### config.mk
export PLATFORM = asap7
export DESIGN_NAME = load_store_unit
export DESIGN_NICKNAME = d
export VERILOG_FILES = /design/src/rtl/lsu_pkg.sv /design/src/rtl/load_extend.sv /design/src/rtl/load_store_unit.sv
export SDC_FILE = /design/constraint.sdc
export NUM_CORES = 1
export LEC_CHECK = 0
export BUFFER_PORTS_ARGS = -buffer_cell BUFx4_ASAP7_75t_R
export CAP_MARGIN = 40
export CELL_PAD_IN_SITES_DETAIL_PLACEMENT = 0
export CELL_PAD_IN_SITES_GLOBAL_PLACEMENT = 1
export CORE_MARGIN = 1.2
export CORE_UTILIZATION = 30
export CORNER = WC
export CTS_BUF_LIST = BUFx8_ASAP7_75t_R
export DETAILED_ROUTE_END_ITERATION = 7
export GPL_TIMING_DRIVEN = 1
export PLACE_DENSITY_LB_ADDON = 0.1
export SKIP_CTS_REPAIR_TIMING = 1
export SYNTH_ARGS = -nofsm -noshare
export SYNTH_HDL_FRONTEND = slang
export SYNTH_SLANG_ARGS = --single-unit
### constraint.sdc
# times in ps, capacitances in fF
create_clock -name clk -period 1220 [get_ports clk]
set_clock_uncertainty 5 [all_clocks]
set_input_delay 0 -clock clk [delete_from_list [all_inputs] [get_ports clk]]
set_output_delay 0 -clock clk [all_outputs]
set_load 1 [all_outputs]
### src/rtl/lsu_pkg.sv
// lsu_pkg: shared encodings for the load/store unit.
//   - RV64 funct3 values for loads and stores
//   - format codes driven towards data memory
//   - response error codes
//   - FSM state type and small decode helpers
package lsu_pkg;

  // Load funct3 encodings
  localparam logic [2:0] F3_LB  = 3'b000;
  localparam logic [2:0] F3_LH  = 3'b001;
  localparam logic [2:0] F3_LW  = 3'b010;
  localparam logic [2:0] F3_LD  = 3'b011;
  localparam logic [2:0] F3_LBU = 3'b100;
  localparam logic [2:0] F3_LHU = 3'b101;
  localparam logic [2:0] F3_LWU = 3'b110;

  // Store funct3 encodings (funct3[2] must be 0)
  localparam logic [2:0] F3_SB  = 3'b000;
  localparam logic [2:0] F3_SH  = 3'b001;
  localparam logic [2:0] F3_SW  = 3'b010;
  localparam logic [2:0] F3_SD  = 3'b011;

  // Format codes understood by data memory
  localparam logic [2:0] LOAD_FMT_BYTE   = 3'b000;
  localparam logic [2:0] LOAD_FMT_HALF   = 3'b001;
  localparam logic [2:0] LOAD_FMT_WORD   = 3'b010;
  localparam logic [2:0] LOAD_FMT_DOUBLE = 3'b101;

  localparam logic [1:0] STORE_FMT_BYTE   = 2'b00;
  localparam logic [1:0] STORE_FMT_HALF   = 2'b01;
  localparam logic [1:0] STORE_FMT_WORD   = 2'b10;
  localparam logic [1:0] STORE_FMT_DOUBLE = 2'b11;

  // Response error codes
  localparam logic [1:0] ERR_OK         = 2'b00;
  localparam logic [1:0] ERR_MISALIGNED = 2'b01;
  localparam logic [1:0] ERR_FAULT      = 2'b10;
  localparam logic [1:0] ERR_ILLEGAL    = 2'b11;

  typedef enum logic [1:0] {
    IDLE   = 2'b00,
    ACCESS = 2'b01,
    RESP   = 2'b10
  } lsu_state_e;

  // Size field (funct3[1:0]) -> memory load format code
  function automatic logic [2:0] load_fmt(input logic [1:0] sz);
    case (sz)
      2'b00:   return LOAD_FMT_BYTE;
      2'b01:   return LOAD_FMT_HALF;
      2'b10:   return LOAD_FMT_WORD;
      default: return LOAD_FMT_DOUBLE;
    endcase
  endfunction

  // Size field -> mask of address bits that must be zero for a naturally aligned access
  function automatic logic [2:0] align_mask(input logic [1:0] sz);
    case (sz)
      2'b00:   return 3'b000;
      2'b01:   return 3'b001;
      2'b10:   return 3'b011;
      default: return 3'b111;
    endcase
  endfunction

endpackage

### src/rtl/load_extend.sv
// load_extend: combinational sign/zero extension of raw load data.
// Ports:
//   funct3_i    - load funct3; [1:0] selects size, [2] selects zero-extension
//   mem_rdata_i - raw data from memory, valid bytes in the LSBs
//   rdata_o     - 64-bit extended result
module load_extend
  import lsu_pkg::*;
(
  input  logic [2:0]  funct3_i,
  input  logic [63:0] mem_rdata_i,
  output logic [63:0] rdata_o
);

  logic zext;
  assign zext = funct3_i[2];

  always_comb begin
    rdata_o = mem_rdata_i;
    unique case (funct3_i[1:0])
      2'b00: rdata_o = zext ? {56'd0, mem_rdata_i[7:0]}
                            : {{56{mem_rdata_i[7]}}, mem_rdata_i[7:0]};
      2'b01: rdata_o = zext ? {48'd0, mem_rdata_i[15:0]}
                            : {{48{mem_rdata_i[15]}}, mem_rdata_i[15:0]};
      2'b10: rdata_o = zext ? {32'd0, mem_rdata_i[31:0]}
                            : {{32{mem_rdata_i[31]}}, mem_rdata_i[31:0]};
      2'b11: rdata_o = mem_rdata_i;
    endcase
  end

endmodule

### src/rtl/load_store_unit.sv
// load_store_unit: initiator side of the byte-addressed data-memory port.
// Accepts one load/store per request handshake, checks it (illegal funct3,
// misalignment, out-of-range), drives the memory for exactly one ACCESS cycle,
// and returns an extended load value or error code on the response handshake.
// Ports:
//   clk, rst_n                    - clock, asynchronous active-low reset
//   req_valid/req_ready           - request handshake (ready only in IDLE)
//   req_we, req_funct3            - store select and RV64 funct3
//   req_addr, req_wdata           - byte address and store data
//   rsp_valid/rsp_ready           - response handshake, held until accepted
//   rsp_rdata, rsp_err            - extended load data and error code
//   mem_addr, mem_wdata           - memory address and store data
//   mem_rdata                     - combinational memory read data
//   mem_write_en, mem_read_en     - one-cycle strobes
//   load_format, store_format     - access size codes for memory
module load_store_unit
  import lsu_pkg::*;
#(
  parameter int unsigned MEM_BYTES   = 4096,
  parameter bit          CHECK_ALIGN = 1'b1
) (
  input  logic        clk,
  input  logic        rst_n,
  input  logic        req_valid,
  output logic        req_ready,
  input  logic        req_we,
  input  logic [2:0]  req_funct3,
  input  logic [63:0] req_addr,
  input  logic [63:0] req_wdata,
  output logic        rsp_valid,
  input  logic        rsp_ready,
  output logic [63:0] rsp_rdata,
  output logic [1:0]  rsp_err,
  output logic [63:0] mem_addr,
  output logic [63:0] mem_wdata,
  input  logic [63:0] mem_rdata,
  output logic        mem_write_en,
  output logic        mem_read_en,
  output logic [2:0]  load_format,
  output logic [1:0]  store_format
);

  lsu_state_e  state_q, state_d;
  logic        we_q;
  logic [2:0]  funct3_q;
  logic [63:0] addr_q;
  logic [63:0] wdata_q;
  logic [63:0] rsp_rdata_q;
  logic [1:0]  rsp_err_q;

  // ---------------- request checks (on the live request, used at accept) ----
  logic [3:0]  req_size;
  logic [64:0] req_end;
  logic        req_illegal;
  logic        req_misaligned;
  logic        req_fault;
  logic [1:0]  req_err;
  logic        accept;

  assign req_size = 4'd1 << req_funct3[1:0];
  // One extra bit so an address near 2^64 cannot wrap back into range.
  assign req_end  = {1'b0, req_addr} + {61'd0, req_size};

  assign req_illegal    = req_we ? req_funct3[2] : (req_funct3 == 3'b111);
  assign req_misaligned = CHECK_ALIGN && ((req_addr[2:0] & align_mask(req_funct3[1:0])) != 3'b000);
  assign req_fault      = req_end > 65'(MEM_BYTES);

  always_comb begin
    req_err = ERR_OK;
    if (req_illegal)         req_err = ERR_ILLEGAL;
    else if (req_misaligned) req_err = ERR_MISALIGNED;
    else if (req_fault)      req_err = ERR_FAULT;
  end

  assign accept = (state_q == IDLE) && req_valid;

  // ---------------- load extension ----------------
  logic [63:0] ext_rdata;

  load_extend u_load_extend (
    .funct3_i    (funct3_q),
    .mem_rdata_i (mem_rdata),
    .rdata_o     (ext_rdata)
  );

  // ---------------- FSM: state register ----------------
  always_ff @(posedge clk or negedge rst_n) begin
    if (!rst_n) state_q <= IDLE;
    else        state_q <= state_d;
  end

  // ---------------- FSM: next state ----------------
  always_comb begin
    state_d = state_q;
    unique case (state_q)
      IDLE:    if (req_valid) state_d = (req_err == ERR_OK) ? ACCESS : RESP;
      ACCESS:  state_d = RESP;
      RESP:    if (rsp_ready) state_d = IDLE;
      default: state_d = IDLE;
    endcase
  end

  // ---------------- datapath registers ----------------
  always_ff @(posedge clk or negedge rst_n) begin
    if (!rst_n) begin
      we_q        <= 1'b0;
      funct3_q    <= 3'b000;
      addr_q      <= 64'd0;
      wdata_q     <= 64'd0;
      rsp_rdata_q <= 64'd0;
      rsp_err_q   <= ERR_OK;
    end else begin
      if (accept) begin
        we_q        <= req_we;
        funct3_q    <= req_funct3;
        addr_q      <= req_addr;
        wdata_q     <= req_wdata;
        rsp_rdata_q <= 64'd0;
        rsp_err_q   <= req_err;
      end else if (state_q == ACCESS) begin
        // Memory read is combinational, so the extended value is ready by this edge.
        rsp_rdata_q <= we_q ? 64'd0 : ext_rdata;
      end else if (state_q == RESP && rsp_ready) begin
        rsp_rdata_q <= 64'd0;
        rsp_err_q   <= ERR_OK;
      end
    end
  end

  // ---------------- FSM: outputs ----------------
  // Memory-side outputs depend only on state_q; since reset clears state_q
  // asynchronously, asserting rst_n during ACCESS drops the strobes at once.
  always_comb begin
    req_ready    = (state_q == IDLE);
    rsp_valid    = (state_q == RESP);
    rsp_rdata    = rsp_rdata_q;
    rsp_err      = rsp_err_q;
    mem_addr     = 64'd0;
    mem_wdata    = 64'd0;
    mem_write_en = 1'b0;
    mem_read_en  = 1'b0;
    load_format  = 3'b000;
    store_format = 2'b00;
    if (state_q == ACCESS) begin
      mem_addr     = addr_q;
      mem_wdata    = wdata_q;
      mem_write_en = we_q;
      mem_read_en  = !we_q;
      load_format  = load_fmt(funct3_q[1:0]);
      store_format = funct3_q[1:0];
    end
  end

endmodule

### Word-level counts from Yosys, hierarchy flattened

Cells that the tools add are included.

* register bits: 200
* latch bits: 0
* memory bits (writable): 0
* ROM bits: 0
* input bits: 200
* output and inout port bits: 203
* word-level logic and storage cells: 61
* memories: 0

* $add $sub $neg: 1
* $mul: 0
* divide/modulo/power cells: 0
* order comparisons: 1
* equal/unequal tests: 11
* shift-type cells: 1
* mux-type cells: 27
* bitwise logic cells: 1
* reductions and logical operators: 12

Operator list (number)
* $mux 64: 9
* $pmux 64 s4: 1
* $add 64x4->65: 1
* $gt 65x13->1 const B: 1
* $mux 2: 10
* $pmux 3 s3: 2
* $eq 2x2->1 const B: 4
* $logic_not 2->1: 4
* $eq 2x1->1 const B: 3
* $pmux 2 s3: 1
* $reduce_bool 3->1: 2
* $ne 2x2->1 const B: 2
* $reduce_and 2->1: 2
* $shl 1x2->4 const A: 1
* $and 3x3->3: 1
* $eq 3x3->1 const B: 1
* $mux 1: 3
* $mux 3: 1
* $logic_and 1x1->1: 2
* $ne 2x1->1 const B: 1
* $reduce_bool 2->1: 1
* $logic_not 1->1: 1

### Logic depth before layout (Yosys ltp)

Gate-level depths: netlist of the first run.

* word-level depth: 10
* depth in mapped cells: 13
* mapped depth without buffers: 9

### Cells and area by module

A second synthesis of the first run with hierarchy kept.

* cell total of the unflattened synthesis: 1253
* area, all modules: 175.310 µm²

By module, submodules not included
* load_store_unit: instances 1, cells an instance 1160, area an instance 163.894 µm², seq. area each 75.816 µm²
* load_extend: instances 1, cells an instance 93, area an instance 11.416 µm², seq. area each 0.000 µm²

### Worst setup path before layout of the first run

No wires, ideal clock.

* kind: input-to-reg
* start point: in req_addr[29]
* end point: reg state_q[1]
* setup time: 10.9 ps
* arrival: 559.0 ps
* path slack: 645.0 ps
* stages on the path: 11
* cell sequence: BUFx3 > AND4x1 > AND4x1 > AND5x2 > AND3x1 > XOR2x2 > OR3x1 > OR5x1 > OR4x1 > AO32x1 > BUFx3

* longest elaborated chain between the ends: 9

RTL lines
* start: declaration: RTL line load_store_unit.sv:28 `input logic [63:0] req_addr,`
* $add 64x4->65: RTL line load_store_unit.sv:62 `assign req_end = {1'b0, req_addr} + {61'd0, req_size};`
* $gt 65x13->1: RTL line load_store_unit.sv:66 `assign req_fault = req_end > 65'(MEM_BYTES);`
* $mux 2: RTL line load_store_unit.sv:72 `else if (req_fault) req_err = ERR_FAULT;`
* $mux 2: RTL line load_store_unit.sv:71 `else if (req_misaligned) req_err = ERR_MISALIGNED;`
* $mux 2: RTL line load_store_unit.sv:70 `if (req_illegal) req_err = ERR_ILLEGAL;`
* $logic_not 2->1: RTL line load_store_unit.sv:96 `IDLE: if (req_valid) state_d = (req_err == ERR_OK) ? ACCESS : RESP;`
* $mux 2 (2 in a row): RTL line load_store_unit.sv:96
* $pmux 2 s3: RTL line load_store_unit.sv:95 `unique case (state_q)`
* end signal: assignment: RTL line load_store_unit.sv:89 `else state_q <= state_d;`
* end: declaration: RTL line load_store_unit.sv:43 `lsu_state_e state_q, state_d;`

Every way passes these cells. The select of a mux whose other input is x is not followed.
A chain may end at the register's enable or synchronous reset.

### Worst setup path in the final report of the first run

* start point: reg state_q[0]
* end point: out mem_addr[22]

* longest elaborated chain between the ends: 2

RTL lines
* $eq 2x1->1: RTL line load_store_unit.sv:144 `if (state_q == ACCESS) begin`
* $mux 64: RTL line load_store_unit.sv:144
* end: declaration: RTL line load_store_unit.sv:34 `output logic [63:0] mem_addr,`

Every way passes these cells.

==> flow_summary.ini, run 1 <==
[run_status]
status = finished with violations
violations = negative hold slack

[setup_path]
critPathSlowestCell = BUFx3
worst-endpoint-required_ps = 1215
worstSetupPathType = flip-flop to primary output
cp.buffers_inverters = 4
worstPathCellList = INVx1 -> NAND2x1 -> BUFx3 -> BUFx3 -> NOR2x1 -> BUFx4
critPathMaxFanout = 38
crit_family = buffers and inverters
rrSetupSlack_ps = 561
critPathArrivalTime_ps = 723
cp_slowest_stage_delay_ps = 131
crit_path_frequent_cell = BUFx3
startpoint_type = flip-flop
setup.worst_path.end_class = primary output

[logic_synthesis]
synth_comb_area_leader = simple AND/OR/NAND/NOR gates
syn_inst = 1238
netlist_area_um2 = 169
synth_compound_area_share_pct = 17.1
yosysWarnings = 1
synth_adder_area_share_pct = 0
async_reset_ff_share_pct = 100
synthXorXnorAreaFrac_pct = 2.57
yosys.area_share.simple_pct = 26.6
postSynthAreaPerCell_um2 = 0.137
synth_ff_type = DFFASRHQNx1
ys_ff_latch = 200
ys_seq_area_share_pct = 44.8
ys_types = 38

[detailed_routing]
wire_per_inst_um = 2.45
vias_per_cell = 6.69
num_vias = 15400
drt_iter0_drc = 329
drt-total-wl_um = 5610
first_pass_iters = 4
drc = 0
drtAntennaViolNets = 0

[sta]
fmax_mhz = 1370
rsz0062_at_grt = false
layout_worst_path_cycle_share_pct = 59.7
maxSlewViolCount = 0
fin_setup_tns_ps = 0
hold_ws_ps = -52.4
hold_viol = 75
final-setup-viol-count = 0
layout_min_cycle_time_ps = 728
slew_headroom_pct = 5.59
tightest_slew_ps = 302

[place]
gp_congestion = 0.589
hpwl_um = 4000
portBuffers = 402
placement.cell_area_um2 = 214

[final_layout]
num_antenna_cells = 0
num-fill-cells = 3006
fin_area_um2 = 248
regArea_um2 = 75.8
multiInputGateArea_um2 = 78.5
area_delta_synth_final_pct = 46.7
drive_gt1_share_pct = 43.0
fin_nets = 2308

[pwr]
power_uw = 405
power.density_nw_per_um2 = 1630
peakVddDrop_mv = 0.709
power_leakage_uw = 3.06

[clock_tree]
root_buffer = BUFx8
clk_latency_ps = 99
tritoncts = built
cts_buffers = 17
htree_levels = 4
cts.path.max_buffers = 2
clkTransAtPathRegs_ps = 32
clock_sinks = 200

[floorplan]
start_util_pct = 30.4
die_x_um = 26.2
die_y_um = 26.2
die-area_um2 = 684
std_cell_rows = 87
core-area_um2 = 557
ios = 403

[global_routing]
grt_pass1_wl_um = 7720
grt_overflow = 0
grtUsageTotal_pct = 9.25
grt_max_degree = 98
first_global_vias = 12700

[min_path]
hold_path_class = primary input to flip-flop

[job]
drv_cap = 0
==> flip-flops by register name, indices dropped and copies added, names as in the netlist <==
| signal | count |
|---|---|
| addr_q | 64 |
| rsp_rdata | 64 |
| wdata_q | 64 |
| funct3_q | 3 |
| rsp_err | 2 |
| state_q | 2 |
| we_q | 1 |
==> metrics by stage <==
step	setup slack (ps)	util, %	hold WS (ps)	cells
floorplan	645	-	-33.2	1437
global route	442	44.6	-62.9	2295
CTS	481	39.5	-104	1911
global placement	592	38.5	18.5	1879
finish	492	44.6	-52.4	2295
detailed placement	590	38.5	19.0	1879
==> cell usage after synthesis, drive strengths merged (2+ instances only) <==
master / instances / share of area (%)
NOR2: 276 / 14
AO21: 200 / 10
DFFASRHQN: 200 / 45
BUF: 147 / 6.6
INV: 89 / 2.3
AO32: 67 / 4.6
AND4: 62 / 3.8
AND3: 38 / 2.1
AND5: 24 / 2.2
AND2: 22 / 1.2
NAND2: 21 / 1.1
XOR2: 18 / 1.7
OR4: 13 / 0.78
OA21: 10 / 0.60
OR3: 9 / 0.46
XNOR2: 9 / 0.86
OR2: 6 / 0.31
AOI211: 4 / 0.41
OA211: 4 / 0.28
OR5: 4 / 0.28
AOI21: 3 / 0.21
NAND3: 3 / 0.28
AO221: 2 / 0.17
OAI21: 2 / 0.14
==> worst paths after layout <==
check,cells past startpoint,to,from
worst min-delay path,2,addr_q[43]$_DFFE_PN0P_,req_addr[43]
worst min register to register,2,rsp_rdata[29]$_DFFE_PN0P_,rsp_rdata[29]$_DFFE_PN0P_
worst max register to register,6,rsp_rdata[7]$_DFFE_PN0P_,state_q[0]$_DFFE_PN0P_
max in group asynchronous,7,addr_q[28]$_DFFE_PN0P_,rst_n
worst max-delay path,6,mem_addr[22],state_q[0]$_DFFE_PN0P_
min in group asynchronous,5,wdata_q[61]$_DFFE_PN0P_,rst_n
==> power breakdown <==
part	leakage [uW]	switching, uW	internal, uW
Combinational	2.54	58.1	73.2
Sequential	0.430	19.6	142
Clock	0.0889	61.0	48.9
==> cell families (layout without fill, tap and decap cells) <==
group	Yosys count	in the layout
xor gates and xnor gates	27	27
buffers and inverters	236	920
other	1	200
AOI/OAI and AO/OA	296	296
DFF	200	200
and+or+nand+nor	478	478
==> cells in the final DEF, fill, tap and decap left out, drive strengths merged, types with 4 or more instances in the layout <==
cell type / synthesis / routed
OR2: 6 / 6
OR3: 9 / 9
AOI211: 4 / 4
XNOR2: 9 / 9
AND2: 22 / 22
AND3: 38 / 38
AO21: 200 / 200
BUF: 147 / 819
XOR2: 18 / 18
TIEHI: 1 / 200
AND5: 24 / 24
AO32: 67 / 67
NAND2: 21 / 21
OA21: 10 / 10
AND4: 62 / 62
OR5: 4 / 4
NOR2: 276 / 276
DFFASRHQN: 200 / 200
OA211: 4 / 4
OR4: 13 / 13
INV: 89 / 98
==> metal layers <==
| layer | GRT usage (%) | vias to the layer above | wire length, um |
|---|---|---|---|
| M7 | 0 | - | 0 |
| M6 | 0 | 2 | 0 |
| M5 | 4.92 | 2 | 367 |
| M4 | 4.08 | 293 | 512 |
| M3 | 17.6 | 881 | 2730 |
| M2 | 19.1 | 8417 | 2000 |
| M1 | - | 5755 | - |
==> area by class of cell <==
class                      count  share of cell area [%]
sequential                   200                    30.5
tie                          200                    3.52
multi-input combinational    801                    31.6
tap                          174                    2.04
inverter                      89                    1.57
clock buffer                  20                    1.41
clock inverter                12                   0.787
timing repair buffer         799                    28.6
(Power assumes the default switching activity.)
==> run 2, diff against run 1 <==
- clock period: 1220 -> 630 ps (I/O delays scaled with it)
==> flow_summary.ini, run 2 (same netlist as run 1, synthesis figures left out) <==
[global_routing]
grt_max_degree = 75
grt_overflow = 0
first_global_vias = 12700
grtUsageTotal_pct = 9.36
grt_pass1_wl_um = 7770

[setup_path]
critPathMaxFanout = 6
crit_path_frequent_cell = BUFx2
setup.worst_path.end_class = flip-flop
critPathSlowestCell = AND5x1
r2r_cells = 6
cp.buffers_inverters = 3
worstSetupPathType = primary input to flip-flop
startpoint_type = primary input
worst-endpoint-required_ps = 714
rrSetupSlack_ps = 123
worstReg2RegStart = state_q[0]$_DFFE_PN0P_
critPathArrivalTime_ps = 642
crit_family = simple AND/OR/NAND/NOR gates
worstPathCellList = BUFx2 -> BUFx4 -> AND4x2 -> AND5x1 -> AND5x2 -> AND4x1 -> XOR2x2 -> OR5x1 -> OA22x2 -> OR4x1 -> AO32x1 -> BUFx2
cp_slowest_stage_delay_ps = 79
reg2reg_to = rsp_rdata[2]$_DFFE_PN0P_

[sta]
layout_worst_path_cycle_share_pct = 88.5
layout_min_cycle_time_ps = 558
rsz0062_at_grt = false
tightest_slew_ps = 260
hold_ws_ps = -49.6
fin_setup_tns_ps = 0
hold_viol = 73
maxSlewViolCount = 0
fmax_mhz = 1790
worst_slack_ps = 72.4
final-setup-viol-count = 0
slew_headroom_pct = 18.6

[place]
gp_congestion = 0.615
dp_slack_ps = 25.1
place_inst = 1902
portBuffers = 402
placement.cell_area_um2 = 216
hpwl_um = 4070

[final_layout]
fin_nets = 2334
final_common_cell = BUFx2
area_delta_synth_final_pct = 47.3
fin_area_um2 = 249
layout_common_cells = BUFx2, BUFx4, NOR2x1
drive_gt1_share_pct = 43.6
layout.cells.non_filler = 2318
regArea_um2 = 75.8
multiInputGateArea_um2 = 78.5
num-fill-cells = 3025
num_antenna_cells = 0

[pwr]
p_sw_share_pct = 34.0
peakVddDrop_mv = 1.16
p_seq_share_pct = 41.0
switchingPower_uw = 259
power_leakage_uw = 3.09
power.density_nw_per_um2 = 3050
internal_power_uw = 499
p_clk_share_pct = 25.1
power_frac_comb_pct = 33.9

[clock_tree]
cts_buffers = 17
clkTransAtPathRegs_ps = 29
root_buffer = BUFx8
htree_levels = 4
clock_sinks = 200
cts.path.max_buffers = 2
tritoncts = built
clk_latency_ps = 98

[floorplan]
die_x_um = 26.2
ios = 403
core-area_um2 = 557
start_util_pct = 30.4
std_cell_rows = 87
die_y_um = 26.2
die-area_um2 = 684

[min_path]
hold_depth = 2
hold_path_class = primary input to flip-flop
min_from = req_addr[36]
holdPathEnd = addr_q[36]$_DFFE_PN0P_

[detailed_routing]
drt_iter0_drc = 304
num_vias = 15300
drc = 0
drt-total-wl_um = 5620
vias_per_cell = 6.62
drtAntennaViolNets = 0
first_pass_iters = 4
wire_per_inst_um = 2.43

[run_status]
status = finished with violations
violations = negative hold slack

[job]
drv_cap = 0
run 2: power groups by stage:
stage                     clock (uW)  combinational, uW  sequential [uW]
final                            191                258              312
after global routing             207                273              315
after CTS                        197                198              312
after detailed placement           0                197              317
after global placement             0                197              317
after floorplan                    0                142              313
run 2: per-layer routing:
layer | GRT usage, % | wire, um | share of wire [%] | up-vias
M6 | 0 | 0 | 0 | 2
M4 | 4.19 | 520 | 9.2 | 290
M7 | 0 | 0 | 0 | -
M1 | - | - | - | 5803
M3 | 18.6 | 2800 | 50 | 897
M5 | 3.81 | 298 | 5.3 | 2
M2 | 19.4 | 2010 | 36 | 8349
run 2: worst register-to-register path: stages (launching register included):
cell and delay, ps:
DFFASRHQNx1 119, INVx1 54, OA21x2 53, NOR2x1 19, BUFx3 102, AO32x1 98, BUFx2 31
run 2: cell type report:
type                    instances  share of cell area, %
clock buffers                  18                   1.26
clock inverters                11                  0.614
well taps                     174                   2.03
flip-flops and latches        200                   30.4
inverters                      89                   1.56
repair buffers                825                   29.2
multi-input cells             801                   31.5
tie cells                     200                   3.51
run 2: worst max-delay path by stage:
| stage | from | end | slack [ps] | cells past startpoint |
|---|---|---|---|---|
| 2_1_floorplan | req_addr[29] | state_q[1]$_DFFE_PN0P_ | 55 | 11 |
| 3_3_place_gp | req_addr[34] | state_q[1]$_DFFE_PN0P_ | 31 | 10 |
| 3_5_place_dp | req_addr[33] | state_q[1]$_DFFE_PN0P_ | 25 | 10 |
| 4_1_cts | state_q[0]$_DFFE_PN0P_ | mem_addr[20] | 71 | 6 |
| 5_1_grt | state_q[0]$_DFFE_PN0P_ | mem_addr[20] | 42 | 6 |
| 6_report | req_addr[34] | state_q[1]$_DFFE_PN0P_ | 72 | 12 |
run 2: metrics by stage:
step	utilization [%]	hold WS [ps]	total power, uW
final	44.8	-49.6	761
after global routing	44.8	-59.3	794
after CTS	39.7	-104	707
after global placement	38.9	18.7	514
after floorplan	-	-33.2	455
after detailed placement	38.9	18.6	514
==> run 3, diff against run 2 <==
- RECOVER_POWER: unset -> 50
- clock period: 630 -> 670 ps (I/O delays scaled with it)
==> flow_summary.ini, run 3 (same netlist as run 1, synthesis figures left out) <==
[sta]
final-setup-viol-count = 0
layout_worst_path_cycle_share_pct = 86.2
slew_headroom_pct = -77.0
fmax_mhz = 1730
hold_ws_ps = -54.2
fin_setup_tns_ps = 0
maxSlewViolCount = 203
tightest_slew_ps = 566
rsz0062_at_grt = false
layout_min_cycle_time_ps = 578
hold_viol = 73

[clock_tree]
clkTransAtPathRegs_ps = 30
cts.path.max_buffers = 2
cts_buffers = 17
tritoncts = built
clock_sinks = 200
clk_latency_ps = 100
htree_levels = 4
root_buffer = BUFx8

[final_layout]
drive_gt1_share_pct = 43.1
layout_common_cells = BUFx4, BUFx2, NOR2x1
final_common_cell = BUFx4
fin_area_um2 = 248
num_antenna_cells = 0
area_delta_synth_final_pct = 46.4
fin_nets = 2317

[min_path]
min_from = rsp_ready
hold_depth = 3
holdPathEnd = state_q[1]$_DFFE_PN0P_
hold_path_class = primary input to flip-flop

[place]
portBuffers = 402
hpwl_um = 4040
gp_congestion = 0.593
placement.cell_area_um2 = 215

[detailed_routing]
num_vias = 15500
wl_m3_um = 2770
wire_per_inst_um = 2.46
dr_wl_m4_um = 537
drtAntennaViolNets = 0
drt-m2-wl_um = 2010
drc = 0
drt-total-wl_um = 5670
first_pass_iters = 4
drt_iter0_drc = 307
vias_per_cell = 6.73

[setup_path]
setup.worst_path.end_class = primary output
r2r_cells = 6
crit_family = buffers and inverters
worstSetupPathType = flip-flop to primary output
critPathMaxFanout = 63
reg2reg_to = addr_q[62]$_DFFE_PN0P_
cp_slowest_stage_delay_ps = 120
critPathArrivalTime_ps = 573
worstReg2RegStart = state_q[1]$_DFFE_PN0P_
critPathSlowestCell = DFFASRHQNx1
startpoint_type = flip-flop
rrSetupSlack_ps = 100
cp.buffers_inverters = 3
worstPathCellList = INVx1 -> NAND2x1 -> BUFx6f -> NOR2x1 -> BUFx4
worst-endpoint-required_ps = 665

[global_routing]
grt_pass1_wl_um = 7760
grtUsageTotal_pct = 9.34
grt_overflow = 0
first_global_vias = 12700
grt_max_degree = 76

[floorplan]
core-area_um2 = 557
die_x_um = 26.2
start_util_pct = 30.4
die-area_um2 = 684
std_cell_rows = 87
die_y_um = 26.2
ios = 403

[run_status]
status = finished with violations
violations = negative hold slack, max-slew violations

[pwr]
peakVddDrop_mv = 1.16
power.density_nw_per_um2 = 2930
power_leakage_uw = 3.05
power_uw = 726

[job]
drv_cap = 0
[run 3: cell types whose count changed in the layout (fill, tap and decap cells not counted), sizes merged]
cell / change
INV: +3
BUF: -16
CKINVDC: -1
[run 3: power by group]
part / leakage [uW] / switching (uW) / total (uW) / internal, uW
logic: 2.54 / 107 / 242 / 133
clock network: 0.0818 / 108 / 191 / 83.6
registers: 0.430 / 35.0 / 293 / 258
total: 3.05 / 249 / 726 / 474
[run 3: tightest hold or removal path, stage by stage]
cell and delay (ps):
BUFx4 29, INVx1 11, AO32x1 36
[run 3: how the worst max path moves through the flow]
stage | startpoint | endpoint | depth (start not counted)
after floorplan | req_addr[29] | state_q[1]$_DFFE_PN0P_ | 11
after global placement | req_funct3[1] | state_q[1]$_DFFE_PN0P_ | 10
after detailed placement | req_funct3[1] | state_q[1]$_DFFE_PN0P_ | 10
after CTS | state_q[0]$_DFFE_PN0P_ | mem_addr[51] | 5
after global routing | state_q[0]$_DFFE_PN0P_ | mem_addr[38] | 5
final | state_q[0]$_DFFE_PN0P_ | mem_wdata[62] | 5
[run 3: area by class of cell]
cell class              instances  area [um^2]
clock buffers                  19         3.32
clock inverters                13         1.60
fillers                      3046          309
inverters                      89         3.89
multi-input cells             801         78.5
flip-flops and latches        200         75.8
well taps                     174         5.07
tie cells                     200         8.75
repair buffers                808         70.9
[run 3: per-stage QoR]
step	std cells	hold slack (ps)	utilization, %	setup WS (ps)
5_1_grt	2304	-64.3	44.5	63.4
2_1_floorplan	1437	-33.2	-	95.0
4_1_cts	1918	-98.4	39.5	96.2
3_5_place_dp	1886	23.5	38.6	40.0
6_report	2304	-54.2	44.5	92.5
3_3_place_gp	1886	25.3	38.6	38.9
[run 3: routing by layer]
layer | GRT usage, % | share of wire, % | up-vias
M2 | 19.2 | 35 | 8516
M7 | 0 | 0 | -
M1 | - | - | 5773
M5 | 4.95 | 6.3 | 2
M6 | 0 | 0 | 0
M3 | 17.8 | 49 | 914
M4 | 4.18 | 9.5 | 291
